### src/rtl/mem_arb_pkg.sv
// rtl/mem_arb_pkg.sv - shared types and constants for the unified memory port arbiter
package mem_arb_pkg;

  typedef enum logic [1:0] {
    IDLE   = 2'd0,
    ACCESS = 2'd1,
    DONE   = 2'd2
  } arb_state_t;

  typedef enum logic {
    OWN_IF = 1'b0,
    OWN_D  = 1'b1
  } arb_owner_t;

  localparam logic RD = 1'b1;
  localparam logic WR = 1'b0;

endpackage

### src/rtl/mem_arb_pick.sv
// rtl/mem_arb_pick.sv - owner selection; MEM_ARB_RR_EN selects round-robin on ties
module mem_arb_pick
  import mem_arb_pkg::*;
(
  input  logic       if_req,
  input  logic       d_req,
  input  arb_owner_t last_owner,
  output arb_owner_t owner
);

`ifdef MEM_ARB_RR_EN
  // On a tie the requester that did not own the port last time wins
  always_comb begin
    owner = OWN_IF;
    if (if_req && d_req) begin
      owner = (last_owner == OWN_D) ? OWN_IF : OWN_D;
    end else if (d_req) begin
      owner = OWN_D;
    end
  end
`else
  // Data access is mid-instruction, so it always beats fetch
  logic unused_last_owner;
  assign unused_last_owner = last_owner;

  always_comb begin
    owner = OWN_IF;
    if (d_req) begin
      owner = OWN_D;
    end
  end
`endif

endmodule

### src/rtl/mem_port_arbiter.sv
// rtl/mem_port_arbiter.sv - shares one memory port between fetch and data; MEM_ARB_RR_EN enables round-robin
module mem_port_arbiter
  import mem_arb_pkg::*;
#(
  parameter int ADDR_W  = 32,
  parameter int DATA_W  = 32,
  parameter int MEM_LAT = 2
) (
  input  logic              clk,
  input  logic              reset,
  input  logic              if_req,
  input  logic [ADDR_W-1:0] if_addr,
  output logic              if_gnt,
  output logic              if_rvalid,
  output logic [DATA_W-1:0] if_rdata,
  input  logic              d_req,
  input  logic              d_rd_wr,
  input  logic [ADDR_W-1:0] d_addr,
  input  logic [DATA_W-1:0] d_wdata,
  output logic              d_gnt,
  output logic              d_rvalid,
  output logic [DATA_W-1:0] d_rdata,
  output logic              mem_en,
  output logic              mem_rd_wr,
  output logic [ADDR_W-1:0] mem_addr,
  output logic [DATA_W-1:0] mem_wdata,
  input  logic [DATA_W-1:0] mem_rdata,
  output logic              busy
);

  localparam logic [3:0] LAST_CNT = 4'(MEM_LAT - 1);

  arb_state_t state;
  arb_state_t next_state;
  arb_owner_t owner;
  arb_owner_t pick_owner;
  arb_owner_t last_owner;
  logic [3:0] cnt;
  logic       dir;
  logic       pick_dir;
  logic       start;
  logic       last_beat;

  assign start     = (state == IDLE) && (if_req || d_req);
  assign last_beat = (state == ACCESS) && (cnt == LAST_CNT);
  assign pick_dir  = (pick_owner == OWN_D) ? d_rd_wr : RD;

  mem_arb_pick u_pick (
    .if_req     (if_req),
    .d_req      (d_req),
    .last_owner (last_owner),
    .owner      (pick_owner)
  );

`ifdef MEM_ARB_RR_EN
  // Remember who was granted last so a tie goes to the other requester
  always_ff @(posedge clk or negedge reset) begin
    if (!reset) begin
      last_owner <= OWN_IF;
    end else if (start) begin
      last_owner <= pick_owner;
    end
  end
`else
  assign last_owner = OWN_IF;
`endif

  // State register
  always_ff @(posedge clk or negedge reset) begin
    if (!reset) begin
      state <= IDLE;
    end else begin
      state <= next_state;
    end
  end

  // Next-state logic: IDLE -> ACCESS for MEM_LAT cycles -> DONE -> IDLE
  always_comb begin
    next_state = state;
    case (state)
      IDLE:    if (if_req || d_req) next_state = ACCESS;
      ACCESS:  if (cnt == LAST_CNT) next_state = DONE;
      DONE:    next_state = IDLE;
      default: next_state = IDLE;
    endcase
  end

  // Latency counter restarts at every grant and advances through ACCESS
  always_ff @(posedge clk or negedge reset) begin
    if (!reset) begin
      cnt <= '0;
    end else if (start) begin
      cnt <= '0;
    end else if (state == ACCESS) begin
      cnt <= cnt + 4'd1;
    end
  end

  // Capture owner, direction, word-aligned address and store data at grant
  always_ff @(posedge clk or negedge reset) begin
    if (!reset) begin
      owner     <= OWN_IF;
      dir       <= RD;
      mem_addr  <= '0;
      mem_wdata <= '0;
    end else if (start) begin
      owner <= pick_owner;
      dir   <= pick_dir;
      if (pick_owner == OWN_D) begin
        mem_addr  <= {d_addr[ADDR_W-1:2], 2'b00};
        mem_wdata <= d_wdata;
      end else begin
        mem_addr  <= {if_addr[ADDR_W-1:2], 2'b00};
      end
    end
  end

  // Registered outputs, computed from the state being entered
  always_ff @(posedge clk or negedge reset) begin
    if (!reset) begin
      if_gnt    <= 1'b0;
      d_gnt     <= 1'b0;
      if_rvalid <= 1'b0;
      d_rvalid  <= 1'b0;
      if_rdata  <= '0;
      d_rdata   <= '0;
      mem_en    <= 1'b0;
      mem_rd_wr <= RD;
      busy      <= 1'b0;
    end else begin
      if_gnt    <= start && (pick_owner == OWN_IF);
      d_gnt     <= start && (pick_owner == OWN_D);
      if_rvalid <= last_beat && (owner == OWN_IF);
      d_rvalid  <= last_beat && (owner == OWN_D);
      mem_en    <= (next_state == ACCESS);
      mem_rd_wr <= (next_state == ACCESS) ? (start ? pick_dir : dir) : RD;
      busy      <= (next_state != IDLE);
      if (last_beat && dir == RD) begin
        if (owner == OWN_IF) begin
          if_rdata <= mem_rdata;
        end else begin
          d_rdata <= mem_rdata;
        end
      end
    end
  end

endmodule
### config.mk
export PLATFORM = ihp-sg13g2
export DESIGN_NAME = mem_port_arbiter
export DESIGN_NICKNAME = d
export VERILOG_FILES = /design/src/rtl/mem_arb_pkg.sv /design/src/rtl/mem_arb_pick.sv /design/src/rtl/mem_port_arbiter.sv
export SDC_FILE = /design/constraint.sdc
export NUM_CORES = 1
export LEC_CHECK = 0
export BUFFER_PORTS_ARGS = -buffer_cell sg13g2_buf_1
export CORE_ASPECT_RATIO = 1.4
export CORE_MARGIN = 20
export CORE_UTILIZATION = 52
export CTS_CLUSTER_DIAMETER = 150
export DETAILED_ROUTE_END_ITERATION = 10
export GPL_TIMING_DRIVEN = 0
export PLACE_DENSITY = 0.93
export SLEW_MARGIN = 15
export SYNTH_ARGS = -nofsm -noshare
export SYNTH_HDL_FRONTEND = slang
export SYNTH_SLANG_ARGS = --single-unit
### constraint.sdc
create_clock -name clk -period 1.8 [get_ports clk]
set_input_delay 0.36 -clock clk [delete_from_list [all_inputs] [get_ports clk]]
set_output_delay 0.36 -clock clk [all_outputs]
set_load 0.01 [all_outputs]
### ihp-sg13g2_excerpts/config.mk
# From ihp-sg13g2/config.mk (excerpt)
# A value set with ?= is a default, which the design's own settings replace.
export DONT_USE_CELLS += \
sg13g2_lgcp_1 \
sg13g2_sighold \
sg13g2_slgcp_1 \
sg13g2_dfrbp_2
export MIN_ROUTING_LAYER    ?= Metal2
export MAX_ROUTING_LAYER    ?= Metal5
### ihp-sg13g2_excerpts/tech.lef
# From ihp-sg13g2/lef/sg13g2_tech.lef (excerpt)
LAYER Metal2
  TYPE ROUTING ;
  DIRECTION VERTICAL ;
  PITCH 0.48 ;
  WIDTH 0.20 ;
END Metal2
LAYER Metal3
  TYPE ROUTING ;
  DIRECTION HORIZONTAL ;
  PITCH 0.42 ;
  WIDTH 0.20 ;
END Metal3
LAYER Metal4
  TYPE ROUTING ;
  DIRECTION VERTICAL ;
  PITCH 0.48 ;
  WIDTH 0.20 ;
END Metal4
LAYER Metal5
  TYPE ROUTING ;
  DIRECTION HORIZONTAL ;
  PITCH 0.42 ;
  WIDTH 0.20 ;
END Metal5
# From ihp-sg13g2/lef/sg13g2_stdcell.lef (excerpt)
SITE CoreSite
  CLASS CORE ;
  SIZE 0.48 BY 3.78 ;
END CoreSite
### ihp-sg13g2_excerpts/setRC.tcl
# From ihp-sg13g2/setRC.tcl (excerpt)
# Resistance in kohm and capacitance in pF, per um of wire. Final timing uses extracted values instead.
set_layer_rc -layer Metal2 -resistance 2.53519E-03 -capacitance 1.69121E-04
set_layer_rc -layer Metal3 -resistance 1.54329E-03 -capacitance 1.82832E-04
set_layer_rc -layer Metal4 -resistance 6.31424E-04 -capacitance 1.66454E-04
set_layer_rc -layer Metal5 -resistance 6.84051E-04 -capacitance 8.57431E-05
set_wire_rc -signal -resistance 2.07259E-03 -capacitance 1.73072E-04
set_wire_rc -clock -resistance 2.48603E-03 -capacitance 1.44812E-04
### ihp-sg13g2_excerpts/cells.lib
/* Excerpt of the cell library that the flow read, with its values unchanged. Cells: for some kinds
   of gate, the type with the most total area after synthesis (run 1). It also covers part of the
   worst setup path after synthesis (run 1). Delay tables are given for some arcs of that path.
   Where several tables fit an arc's edges, the slowest sets its delay; tables that set no delay on
   this path are left out. Everything else is left out. */
/* ihp-sg13g2/lib/sg13g2_stdcell_typ_1p20V_25C.lib */
library (sg13g2_stdcell_typ_1p20V_25C) {
  delay_model : table_lookup;
  capacitive_load_unit (1,pf);
  leakage_power_unit : "1pW";
  time_unit : "1ns";
  voltage_unit : "1V";
  nom_temperature : 25;
  nom_voltage : 1.2;
  operating_conditions (sg13g2_stdcell_typ_1p20V_25C) {
    process : 1;
    temperature : 25;
    voltage : 1.2;
  }
  lu_table_template (TIMING_DELAY_7x7ds1) {
    variable_1 : input_net_transition;
    variable_2 : total_output_net_capacitance;
  }
  cell (sg13g2_and2_1) {
    area : 9.072;
    pin (X) {
      direction : "output";
      function : "(A*B)";
      timing () {
        related_pin : "A";
        timing_sense : positive_unate;
        timing_type : combinational;
        cell_rise (TIMING_DELAY_7x7ds1) {
          index_1 ("0.0186, 0.0966, 0.174, 0.3294, 0.6408, 1.263, 2.5074");
          index_2 ("0.001, 0.0234, 0.039, 0.0648, 0.108, 0.18, 0.3");
          values ( \
            "0.0662975, 0.135082, 0.178785, 0.250414, 0.370133, 0.569514, 0.901405", \
            "0.0984872, 0.168245, 0.211872, 0.283658, 0.403311, 0.603293, 0.934841", \
            "0.119611, 0.190195, 0.234048, 0.305842, 0.425474, 0.624939, 0.957404", \
            "0.149466, 0.222967, 0.266575, 0.337999, 0.457728, 0.657588, 0.989787", \
            "0.189275, 0.270038, 0.31354, 0.384691, 0.503639, 0.703789, 1.03538", \
            "0.24278, 0.336912, 0.380839, 0.4522, 0.570777, 0.769751, 1.10164", \
            "0.314294, 0.430414, 0.478318, 0.550556, 0.670703, 0.870141, 1.2022" \
          );
        }
      }
    }
    pin (A) {
      direction : "input";
      capacitance : 0.00254256;
    }
    pin (B) {
      direction : "input";
      capacitance : 0.00253612;
    }
  }
  cell (sg13g2_dfrbpq_1) {
    area : 48.9888;
    cell_leakage_power : 510.516;
    pin (Q) {
      direction : "output";
      function : "IQ";
    }
    pin (CLK) {
      direction : "input";
      capacitance : 0.00276968;
    }
    pin (D) {
      direction : "input";
      capacitance : 0.00141962;
    }
    pin (RESET_B) {
      direction : "input";
      capacitance : 0.00508666;
    }
    ff (IQ,IQN) {
      clear : "RESET_B'";
      clocked_on : "CLK";
      next_state : "D";
    }
  }
  cell (sg13g2_mux2_1) {
    area : 18.144;
    cell_leakage_power : 246.339;
    pin (X) {
      direction : "output";
      function : "(!S*A0)+(S*A1)";
      timing () {
        related_pin : "S";
        timing_sense : negative_unate;
        timing_type : combinational;
        when : "(A0 * !A1)";
        cell_fall (TIMING_DELAY_7x7ds1) {
          index_1 ("0.0186, 0.0966, 0.174, 0.3294, 0.6408, 1.263, 2.5074");
          index_2 ("0.001, 0.0234, 0.039, 0.0648, 0.108, 0.18, 0.3");
          values ( \
            "0.138607, 0.204684, 0.240811, 0.299048, 0.395457, 0.555442, 0.821987", \
            "0.171992, 0.237997, 0.274246, 0.332492, 0.428918, 0.58914, 0.855724", \
            "0.193266, 0.259153, 0.295551, 0.353757, 0.450214, 0.610351, 0.876965", \
            "0.223782, 0.289763, 0.326061, 0.384371, 0.480781, 0.640974, 0.90745", \
            "0.268417, 0.334422, 0.370815, 0.429111, 0.525507, 0.685743, 0.952196", \
            "0.330238, 0.396961, 0.433315, 0.491585, 0.588106, 0.748273, 1.01484", \
            "0.412935, 0.481315, 0.517845, 0.576458, 0.672935, 0.833431, 1.0999" \
          );
        }
      }
    }
    pin (A0) {
      direction : "input";
      capacitance : 0.00278055;
    }
    pin (A1) {
      direction : "input";
      capacitance : 0.00288461;
    }
    pin (S) {
      direction : "input";
      capacitance : 0.00505031;
    }
  }
  cell (sg13g2_nand3_1) {
    area : 9.072;
    cell_leakage_power : 87.1848;
    pin (Y) {
      direction : "output";
      function : "!(A*B*C)";
    }
    pin (A) {
      direction : "input";
      capacitance : 0.00287977;
    }
    pin (B) {
      direction : "input";
      capacitance : 0.00300949;
    }
    pin (C) {
      direction : "input";
      capacitance : 0.00297917;
    }
  }
  cell (sg13g2_o21ai_1) {
    area : 9.072;
    cell_leakage_power : 126.64;
    pin (Y) {
      direction : "output";
      function : "!((A1+A2)*B1)";
    }
    pin (A1) {
      direction : "input";
      capacitance : 0.00337155;
    }
    pin (A2) {
      direction : "input";
      capacitance : 0.0033406;
    }
    pin (B1) {
      direction : "input";
      capacitance : 0.00320963;
    }
  }
}
The excerpt's cells in the synthesized netlist (run 1)

Instances and area:

| cell type        | number | area of all instances (um^2) |
|---|---|---|
| dfrbpq_1         | 140    | 6858.4 |
| mux2_1           | 96     | 1741.8 |
| nand3_1          | 90     | 816.5 |
| o21ai_1          | 35     | 317.5 |
| and2_1           | 2      | 18.1 |
| other types (20) | 74     | 685.8 |
| all cells        | 437    | 10438.2 |

Cell delays on the worst setup path before layout (run 1)

No wires, ideal clock.

Kind: input port to flip-flop
Input arrival: 0.3600 ns

Arc by arc:

| cell type | pins | transitions | input transition (ns) | load (pF) | arc delay (ns) |
|---|---|---|---|---|---|
| buf_2     | A->X | rise->rise  | 0.0000                | 0.0185    | 0.0739 |
| and2_1    | A->X | rise->rise  | 0.0485                | 0.0023    | 0.0826 |
| buf_1     | A->X | rise->rise  | 0.0248                | 0.0273    | 0.1288 |
| buf_1     | A->X | rise->rise  | 0.1192                | 0.0510    | 0.2325 |
| mux2_1    | S->X | rise->fall  | 0.2151                | 0.0014    | 0.2026 |

Arrival time: 1.0804 ns
Required time: 1.6782 ns
Setup slack: 0.5978 ns

==> flow_metrics.tcl, run 1 <==
set metrics [dict create \
    status "finished, violations left" \
    failed_checks "fanout limit" \
    pwr-share-clk_pct 26.9 \
    max-vdd-ir-drop_v 0.0141 \
    path_clk_slew_ns 0.03 \
    synthMuxAreaShare_pct 16.7 \
    leakagePower_nw 450 \
    wire_per_inst_microns 33.7 \
    ctsResizeCount 0 \
    postSynthCellCount 437 \
    grt_pass1_wl_microns 40400 \
    clock_latency_ns 0.36 \
    layout-drive-gt1-share_pct 7.36 \
    syn_avg_cell_area_sq_um 23.9 \
    cap_violations 0 \
    synth_area_leader_cell "dfrbpq_1" \
    finalMaxSlewViolations 0 \
    worstPathMaxFanout 8 \
    fin_crit_sh_pct 87.0 \
    start_kind "flop" \
    row_count 43 \
    port_buffers 260 \
    p_per_area_mw_per_mm2 978 \
    coreArea_sq_mm 0.0194 \
    antenna_found_initial 0 \
    ios 268 \
    diodes 0 \
    drt-pass1-iter-count 4 \
    layout.cells.non_filler 815 \
    dieWidth_microns 160 \
    dp_cells 752 \
    initial_core_util_pct 53.7 \
    fin_skew_ns 0.00805 \
    maxSlewHeadroom_pct 87.9 \
    setup_violations 0 \
    rsz0062_at_grt "false" \
    cts.sinks 140 \
    postCtsHoldBufs 0 \
    cts_root_buf "buf_8" \
    via_per_inst 6.09 \
    die-height_microns 208 \
    synthFlopType "dfrbpq_1" \
    cts_made_buffers 49 \
    fmax_mhz 638 \
    gp_congestion 0.604 \
    p_int_w 0.0106 \
    drc 0 \
    nWellTaps 0 \
    track_usage_pct 11.1 \
    switching_share_pct 24.6 \
    p_seq_share_pct 48.9 \
    power_w 0.0140 \
    cts_tree "built" \
    synth_top_cell_area_share_pct 65.7 \
    grt_max_degree 17 \
    yosys.area_share.xor_xnor_pct 0.278 \
    arrival_ns 1.80 \
    fillers 753 \
    synth_comb_area_leader "multiplexers" \
    worst-slew-pin-transition_ns 0.303 \
    synth-compound-area-share_pct 3.32 \
    overflow 0 \
    ys_seq_area_share_pct 65.7 \
    hold_class "primary input to flop" \
    pwr-share-comb_pct 24.3 \
    finish.net_count 938 \
    die_area_sq_mm 0.0332 \
    cp-end-kind "flop" \
    synth_cell_type_count 25 \
    syn_area_sq_mm 0.0104 \
    dp_hpwl_microns 21500 \
    required_ns 2.04 \
    yosys-top-cells-area "dfrbpq_1, mux2_1, nand3_1" \
    yosysMostFrequentCell "dfrbpq_1" \
    ys_top_cells_by_count "dfrbpq_1, mux2_1, nand3_1" \
    ys_ff_latch 140 \
    hold_violations 0 \
    cts.path.max_buffers 3 \
    yosys.area_share.simple_pct 10.5 \
    drv_fanout 1 \
    syn_to_final_growth_pct 37.2 \
    antenna_left 0 \
    num_vias 4967 \
    grt_pass1_vias 5108 \
    p_switching_w 0.00345 \
    cts_max_level 5 \
    crit_type "flop to flop" \
    routed_wl_microns 27500 \
    drt_iter0_markers 379 \
    period_needed_ns 1.57 \
    yosysWarnings 1 \
]
[stage by stage]
step	utilization [%]	setup TNS [ns]	worst slack, ns	cell area, sq um	hold slack [ns]
floorplan	-	0	0.598	10400	0.247
global placement	63.5	-249.02	-1.81	12300	0.261
detailed placement	65.5	0	0.0106	12700	0.274
CTS	73.6	0	0.0199	14300	0.166
global route	73.7	0	0.168	14300	0.161
finish	73.7	0	0.233	14300	0.188
[power groups by stage]
| stage | clock, W | sequential (W) | combinational [W] |
|---|---|---|---|
| after floorplan | 0 | 0.00703 | 0.00159 |
| final | 0.00376 | 0.00685 | 0.00340 |
| after global placement | 0 | 0.00681 | 0.00313 |
| after detailed placement | 0 | 0.00684 | 0.00336 |
| after CTS | 0.00378 | 0.00685 | 0.00341 |
| after global routing | 0.00393 | 0.00697 | 0.00369 |
[metal layers]
metal | GRT usage (%) | share of wire (%) | vias to the layer above | wire [microns]
Metal3 | 14.9 | 39 | 189 | 10700
Metal1 | - | - | 2421 | -
Metal5 | 0 | 0.033 | - | 9
Metal2 | 31.2 | 57 | 2353 | 15700
Metal4 | 0.390 | 4.1 | 4 | 1120
[state kept, by name, summed over array words and instances (netlist names), 2 cells and up]
name,flops
if_rdata,32
state,2
mem_addr,30
mem_wdata,32
cnt,4
d_rdata,32
[final timing paths]
path                       depth (start not counted)       endpoint  slack, ns       start
max                                                8     d_rdata[2]       0.23      cnt[0]
min                                                2   mem_wdata[1]       0.19  d_wdata[1]
max reg2reg                                        8     d_rdata[2]       0.23      cnt[0]
min reg2reg                                        1      if_rvalid       0.28       owner
max in group asynchronous                          5   mem_addr[19]       0.64       reset
min in group asynchronous                          3  mem_wdata[21]       0.50       reset
[critical path, stage by stage (launching register included)]
cell	delay [ns]
dfrbpq_1	0.22
nand3b_1	0.12
buf_4	0.10
buf_1	0.16
nor4_2	0.18
buf_8	0.13
buf_8	0.07
buf_1	0.23
mux2_1	0.24
[what timing repair did]
action,CTS,global route
setup endpoints to repair,1,24
gates cloned,0,0
pin swaps,1,1
setup buffers,0,2
hold endpoints to repair,0,0
[layout make-up]
type / instances / area (sq um) / area share, %
sequential: 140 / 6860 / 47.9
multi-input combinational: 254 / 3210 / 22.4
timing repair buffer: 316 / 2310 / 16.1
clock buffer: 49 / 1500 / 10.5
buffer: 38 / 341 / 2.38
clock inverter: 12 / 65.3 / 0.456
inverter: 4 / 21.8 / 0.152
tie: 2 / 14.5 / 0.101
[cells by family (layout without fill, tap and decap cells)]
| family | count (synthesis) | in the layout |
|---|---|---|
| simple gates | 118 | 118 |
| mux | 96 | 96 |
| flops | 140 | 140 |
| xor+xnor | 2 | 2 |
| buf+inv | 42 | 419 |
| compound gates | 38 | 38 |
| other cells | 1 | 2 |
[placed cells by master (no fill, tap or decap), drive strengths merged, types with 3 or more instances in the layout]
master,Yosys,routed
dfrbpq,140,140
nor3,3,3
nand3,90,90
nor2,6,6
o21ai,35,35
mux2,96,96
buf,38,403
or2,4,4
inv,4,16
Power figures use the tool's default switching activity.
==> run 2, diff against run 1 <==
Settings changed: ABC_AREA set to 1, CORE_UTILIZATION 52 to 53, PLACE_DENSITY 0.93 to 0.94.
==> flow_metrics.tcl, run 2 <==
set metrics [dict create \
    syn_area_sq_mm 0.0107 \
    wl_metal2_microns 15100 \
    syn_avg_cell_area_sq_um 18.9 \
    grt_max_degree 17 \
    p_per_area_mw_per_mm2 952 \
    cp_top_family "simple AND/OR/NAND/NOR gates" \
    reg_top3 "d_rdata x32, if_rdata x32, mem_wdata x32" \
    gp_congestion 0.634 \
    row_count 43 \
    antenna_left 0 \
    post-cts-setup-buffer-count 0 \
    dieWidth_microns 160 \
    cp_slowest_cell "nor3_2" \
    layout-drive-gt1-share_pct 9.31 \
    dr_wl_metal4_microns 1390 \
    diodes 0 \
    cp_num_buf_inv 3 \
    fmax_mhz 713 \
    grt_pass1_wl_microns 42900 \
    wl_metal3_microns 12600 \
    ys_ff_latch 140 \
    wire_per_inst_microns 30.8 \
    rsz0062_at_grt "false" \
    cap_violations 0 \
    leakagePower_nw 437 \
    finish.net_count 1068 \
    num_vias 5444 \
    synthFlopType "dfrbpq_1" \
    period_needed_ns 1.40 \
    cts.path.max_buffers 3 \
    via_per_inst 5.76 \
    max_stage_delay_ns 0.30 \
    port_buffers 261 \
    failed_checks "fanout limit" \
    finalMaxSlewViolations 0 \
    required_ns 2.03 \
    drv_fanout 1 \
    hold_violations 0 \
    path_clk_slew_ns 0.03 \
    drt_iter0_markers 278 \
    cts_made_buffers 49 \
    yosys-top-cells-area "dfrbpq_1, nand2_1, nand3_1" \
    crit_chain "inv_4, nor2_2, nand2_2, nor3_2, buf_8, buf_1, nand3_1, nand2_1" \
    max-vdd-ir-drop_v 0.0117 \
    yosysMostFrequentCell "nand2_1" \
    r2r_setup_slack_ns 0.40 \
    layout_common_cells "buf_1, nand2_1, dfrbpq_1, nand3_1, buf_8" \
    ctsResizeCount 0 \
    synth_area_leader_cell "dfrbpq_1" \
    fin_crit_sh_pct 77.9 \
    cts_root_buf "buf_8" \
    fin_skew_ns 0.0139 \
    postSynthCellCount 566 \
    yosysWarnings 1 \
    cp-end-kind "flop" \
    ios 268 \
    track_usage_pct 11.7 \
    power_w 0.0139 \
    cp-startpoint "cnt[0]" \
    status "finished, violations left" \
    final_common_cell "buf_1" \
    cts_max_level 5 \
    worstHoldStart "mem_rdata[7]" \
    cts_tree "built" \
    synth_top_cell_area_share_pct 64.0 \
    cts.sinks 140 \
    multi_input_area_sq_mm 0.00334 \
    nWellTaps 0 \
    maxSlewHeadroom_pct 86.0 \
    die_area_sq_mm 0.0334 \
    antenna_found_initial 0 \
    initial_core_util_pct 55.0 \
    dp_hpwl_microns 22900 \
    drt-pass1-iter-count 4 \
    syn_to_final_growth_pct 36.2 \
    routed_wl_microns 29100 \
    start_kind "flop" \
    final_util_pct 74.8 \
    drc 0 \
    seq_area_sq_mm 0.00686 \
    synth_cell_type_count 23 \
    setup_violations 0 \
    ys_top_cells_by_count "nand2_1, dfrbpq_1, nand3_1" \
    fillers 772 \
    clock_latency_ns 0.37 \
    die-height_microns 208 \
    worst-slew-pin-transition_ns 0.350 \
    grt_pass1_vias 5584 \
    r2r-start "cnt[0]" \
    overflow 0 \
    coreArea_sq_mm 0.0195 \
    worstPathMaxFanout 8 \
    ys_seq_area_share_pct 64.0 \
    crit_type "flop to flop" \
    hold_class "primary input to flop" \
    arrival_ns 1.63 \
    postCtsHoldBufs 0 \
]
run 2: worst min-delay path, stage by stage:
cell and delay, ns:
buf_1 0.06, nand3_1 0.04, nand2_1 0.04
run 2: logic make-up (layout without fill, tap and decap cells):
logic type	Yosys count	count (layout)	synth area share (%)
and+or+nand+nor	335	335	24.7
DFF	140	140	64.0
buffers and inverters	48	426	4.82
muxes	32	32	5.42
AOI/OAI and AO/OA	8	8	0.727
xor gates and xnor gates	2	2	0.271
other	1	2	0.0677
run 2: final cells by class:
| class | instances | share of cell area [%] |
|---|---|---|
| multi-input combinational | 377 | 22.9 |
| timing repair buffer | 317 | 15.8 |
| clock inverter | 12 | 0.447 |
| sequential | 140 | 47.0 |
| clock buffer | 49 | 10.3 |
| inverter | 10 | 0.423 |
| buffer | 38 | 3.12 |
| tie | 2 | 0.0994 |
run 2: path summary, 6_finish.rpt:
kind,to,cells after the start
setup / recovery,if_rdata[20],8
hold / removal,if_rdata[7],3
setup reg to reg,if_rdata[20],8
hold reg to reg,d_rdata[9],2
max in group asynchronous,mem_wdata[17],6
min in group asynchronous,if_rdata[7],3
run 2: metal layers:
| metal | up-vias | share of wire, % | track usage (%) |
|---|---|---|---|
| Metal1 | 2705 | - | - |
| Metal2 | 2525 | 52 | 30.4 |
| Metal3 | 210 | 43 | 17.7 |
| Metal4 | 4 | 4.8 | 0.555 |
| Metal5 | - | 0.16 | 0.0630 |
run 2: power breakdown:
group          internal, W  switching, W
Sequential         0.00629      0.000503
Clock              0.00265       0.00112
Combinational      0.00138       0.00195
Total               0.0103       0.00358
run 2: through the flow:
step	std cells	hold WS, ns	worst slack, ns	area (sq um)	TNS [ns]
6_report	945	0.176	0.397	14600	0
5_1_grt	945	0.140	0.310	14600	0
3_3_place_gp	828	0.273	-1.96	12600	-269.75
4_1_cts	945	0.156	0.406	14600	0
2_1_floorplan	567	0.282	0.814	10700	0
3_5_place_dp	884	0.275	0.168	13000	0
==> run 3, diff against run 2 <==
Settings changed: CORE_UTILIZATION 53 to 49, PLACE_DENSITY 0.94 to 0.88.
Clock period 1.8 ns to 1.4 ns, I/O delays scaled along.
==> flow_metrics.tcl, run 3 (synthesized netlist as in run 2, its figures left out) <==
set metrics [dict create \
    status "finished, violations left" \
    failed_checks "fanout limit" \
    seq_area_sq_mm 0.00686 \
    grt_max_degree 17 \
    via_per_inst 5.49 \
    hold_violations 0 \
    arrival_ns 1.46 \
    dp_hpwl_microns 21900 \
    initial_core_util_pct 50.5 \
    fmax_mhz 817 \
    grt_pass1_wl_microns 40400 \
    crit_chain "inv_4, nor2_2, nand2_2, nor3_2, buf_8, buf_8, buf_1, nand3_1, nand2_1" \
    num_vias 5212 \
    cts.sinks 140 \
    timing.critical_path.mode_cell "buf_8" \
    path_clk_slew_ns 0.03 \
    maxSlewHeadroom_pct 90.0 \
    setup_violations 0 \
    power_w 0.0178 \
    finish.net_count 1072 \
    worst-slew-pin-transition_ns 0.251 \
    crit_type "flop to flop" \
    clock_latency_ns 0.36 \
    cp-end-kind "flop" \
    setup_tns_ns 0 \
    track_usage_pct 10.3 \
    syn_to_final_growth_pct 36.7 \
    dieWidth_microns 165 \
    overflow 0 \
    cts_made_buffers 49 \
    layout_common_cells "buf_1, nand2_1, dfrbpq_1, nand3_1, buf_8" \
    reg_top3 "d_rdata x32, if_rdata x32, mem_wdata x32" \
    rsz0062_at_grt "false" \
    pwr-share-comb_pct 24.0 \
    wire_per_inst_microns 29.0 \
    routed_wl_microns 27600 \
    top_layer "Metal4" \
    fillers 1028 \
    port_buffers 261 \
    cap_violations 0 \
    row_count 45 \
    drt_iter0_markers 227 \
    antenna_left 0 \
    r2r_cells 9 \
    p_int_w 0.0133 \
    nWellTaps 0 \
    max_stage_delay_ns 0.23 \
    die-height_microns 215 \
    hold_class "primary input to flop" \
    cts_max_level 5 \
    ios 268 \
    multi_input_area_sq_mm 0.00334 \
    switching_share_pct 25.3 \
    layout-drive-gt1-share_pct 9.48 \
    fin_skew_ns 0.00541 \
    fin_crit_sh_pct 87.5 \
    cts_root_buf "buf_8" \
    diodes 0 \
    pwr-share-clk_pct 27.2 \
    drc 0 \
    final_util_pct 69.1 \
    p_seq_share_pct 48.9 \
    cp_slowest_cell "dfrbpq_1" \
    coreArea_sq_mm 0.0212 \
    drv_fanout 1 \
    cp_top_family "simple AND/OR/NAND/NOR gates" \
    dr_wl_metal4_microns 832 \
    final_common_cell "buf_1" \
    p_per_area_mw_per_mm2 1210 \
    wl_metal3_microns 11700 \
    cts.path.max_buffers 3 \
    max-vdd-ir-drop_v 0.0494 \
    cts_tree "built" \
    required_ns 1.64 \
    period_needed_ns 1.22 \
    cp_num_buf_inv 4 \
    gp_congestion 0.596 \
    grt_pass1_vias 5312 \
    drt-pass1-iter-count 4 \
    finalMaxSlewViolations 0 \
    antenna_found_initial 0 \
    start_kind "flop" \
    wl_metal2_microns 15000 \
    die_area_sq_mm 0.0355 \
    ctsResizeCount 0 \
    leakagePower_nw 515 \
    cp.depth 9 \
    worstPathMaxFanout 8 \
    whs_path_depth 3 \
    p_switching_w 0.00451 \
]
-- run 3: area by class of cell --
type	instances	share of cell area, %
tie	2	0.0990
multi-input combinational	377	22.8
clock inverter	12	0.446
inverter	10	0.421
timing repair buffer	321	16.1
sequential	140	46.8
buffer	38	3.11
clock buffer	49	10.3
-- run 3: what timing repair did --
item                       4_1_cts  5_1_grt
setup endpoints to repair        0       46
setup buffers                    0        3
hold buffers                     0        0
-- run 3: worst reg2reg max path, stage by stage (launching register included) --
cell and delay, ns:
dfrbpq_1 0.23, inv_4 0.05, nor2_2 0.05, nand2_2 0.10, nor3_2 0.13, buf_8 0.12
buf_8 0.07, buf_1 0.18, nand3_1 0.13, nand2_1 0.06
-- run 3: worst paths after layout --
kind                              start            to  slack [ns]
setup / recovery                 cnt[0]  if_rdata[16]        0.18
hold / removal               if_addr[3]   mem_addr[3]         0.1
setup reg to reg                 cnt[0]  if_rdata[16]        0.18
hold reg to reg            if_rdata[21]  if_rdata[21]        0.28
max in group asynchronous         reset  mem_addr[14]        0.38
min in group asynchronous         reset  mem_addr[31]        0.43
-- run 3: through the flow --
stage	hold WS [ns]	cells	cell area [sq um]	worst slack, ns
floorplan	0.282	567	10700	0.446
global placement	0.273	828	12600	-2.38
detailed placement	0.276	885	13000	0.0146
CTS	0.0831	946	14600	0.000674
global route	0.0824	949	14700	0.0779
finish	0.0967	949	14700	0.176
-- run 3: power by group through the flow --
stage	combinational (W)	sequential [W]	clock [W]
after global routing	0.00472	0.00882	0.00506
after CTS	0.00429	0.00871	0.00487
final	0.00427	0.00870	0.00484
after global placement	0.00400	0.00871	0
after detailed placement	0.00427	0.00871	0
after floorplan	0.00189	0.00901	0
-- run 3: routing by layer --
| layer | GRT usage, % | vias up |
|---|---|---|
| Metal4 | 0.102 | 0 |
| Metal1 | - | 2718 |
| Metal3 | 15.2 | 124 |
| Metal2 | 27.3 | 2370 |
| Metal5 | 0 | - |
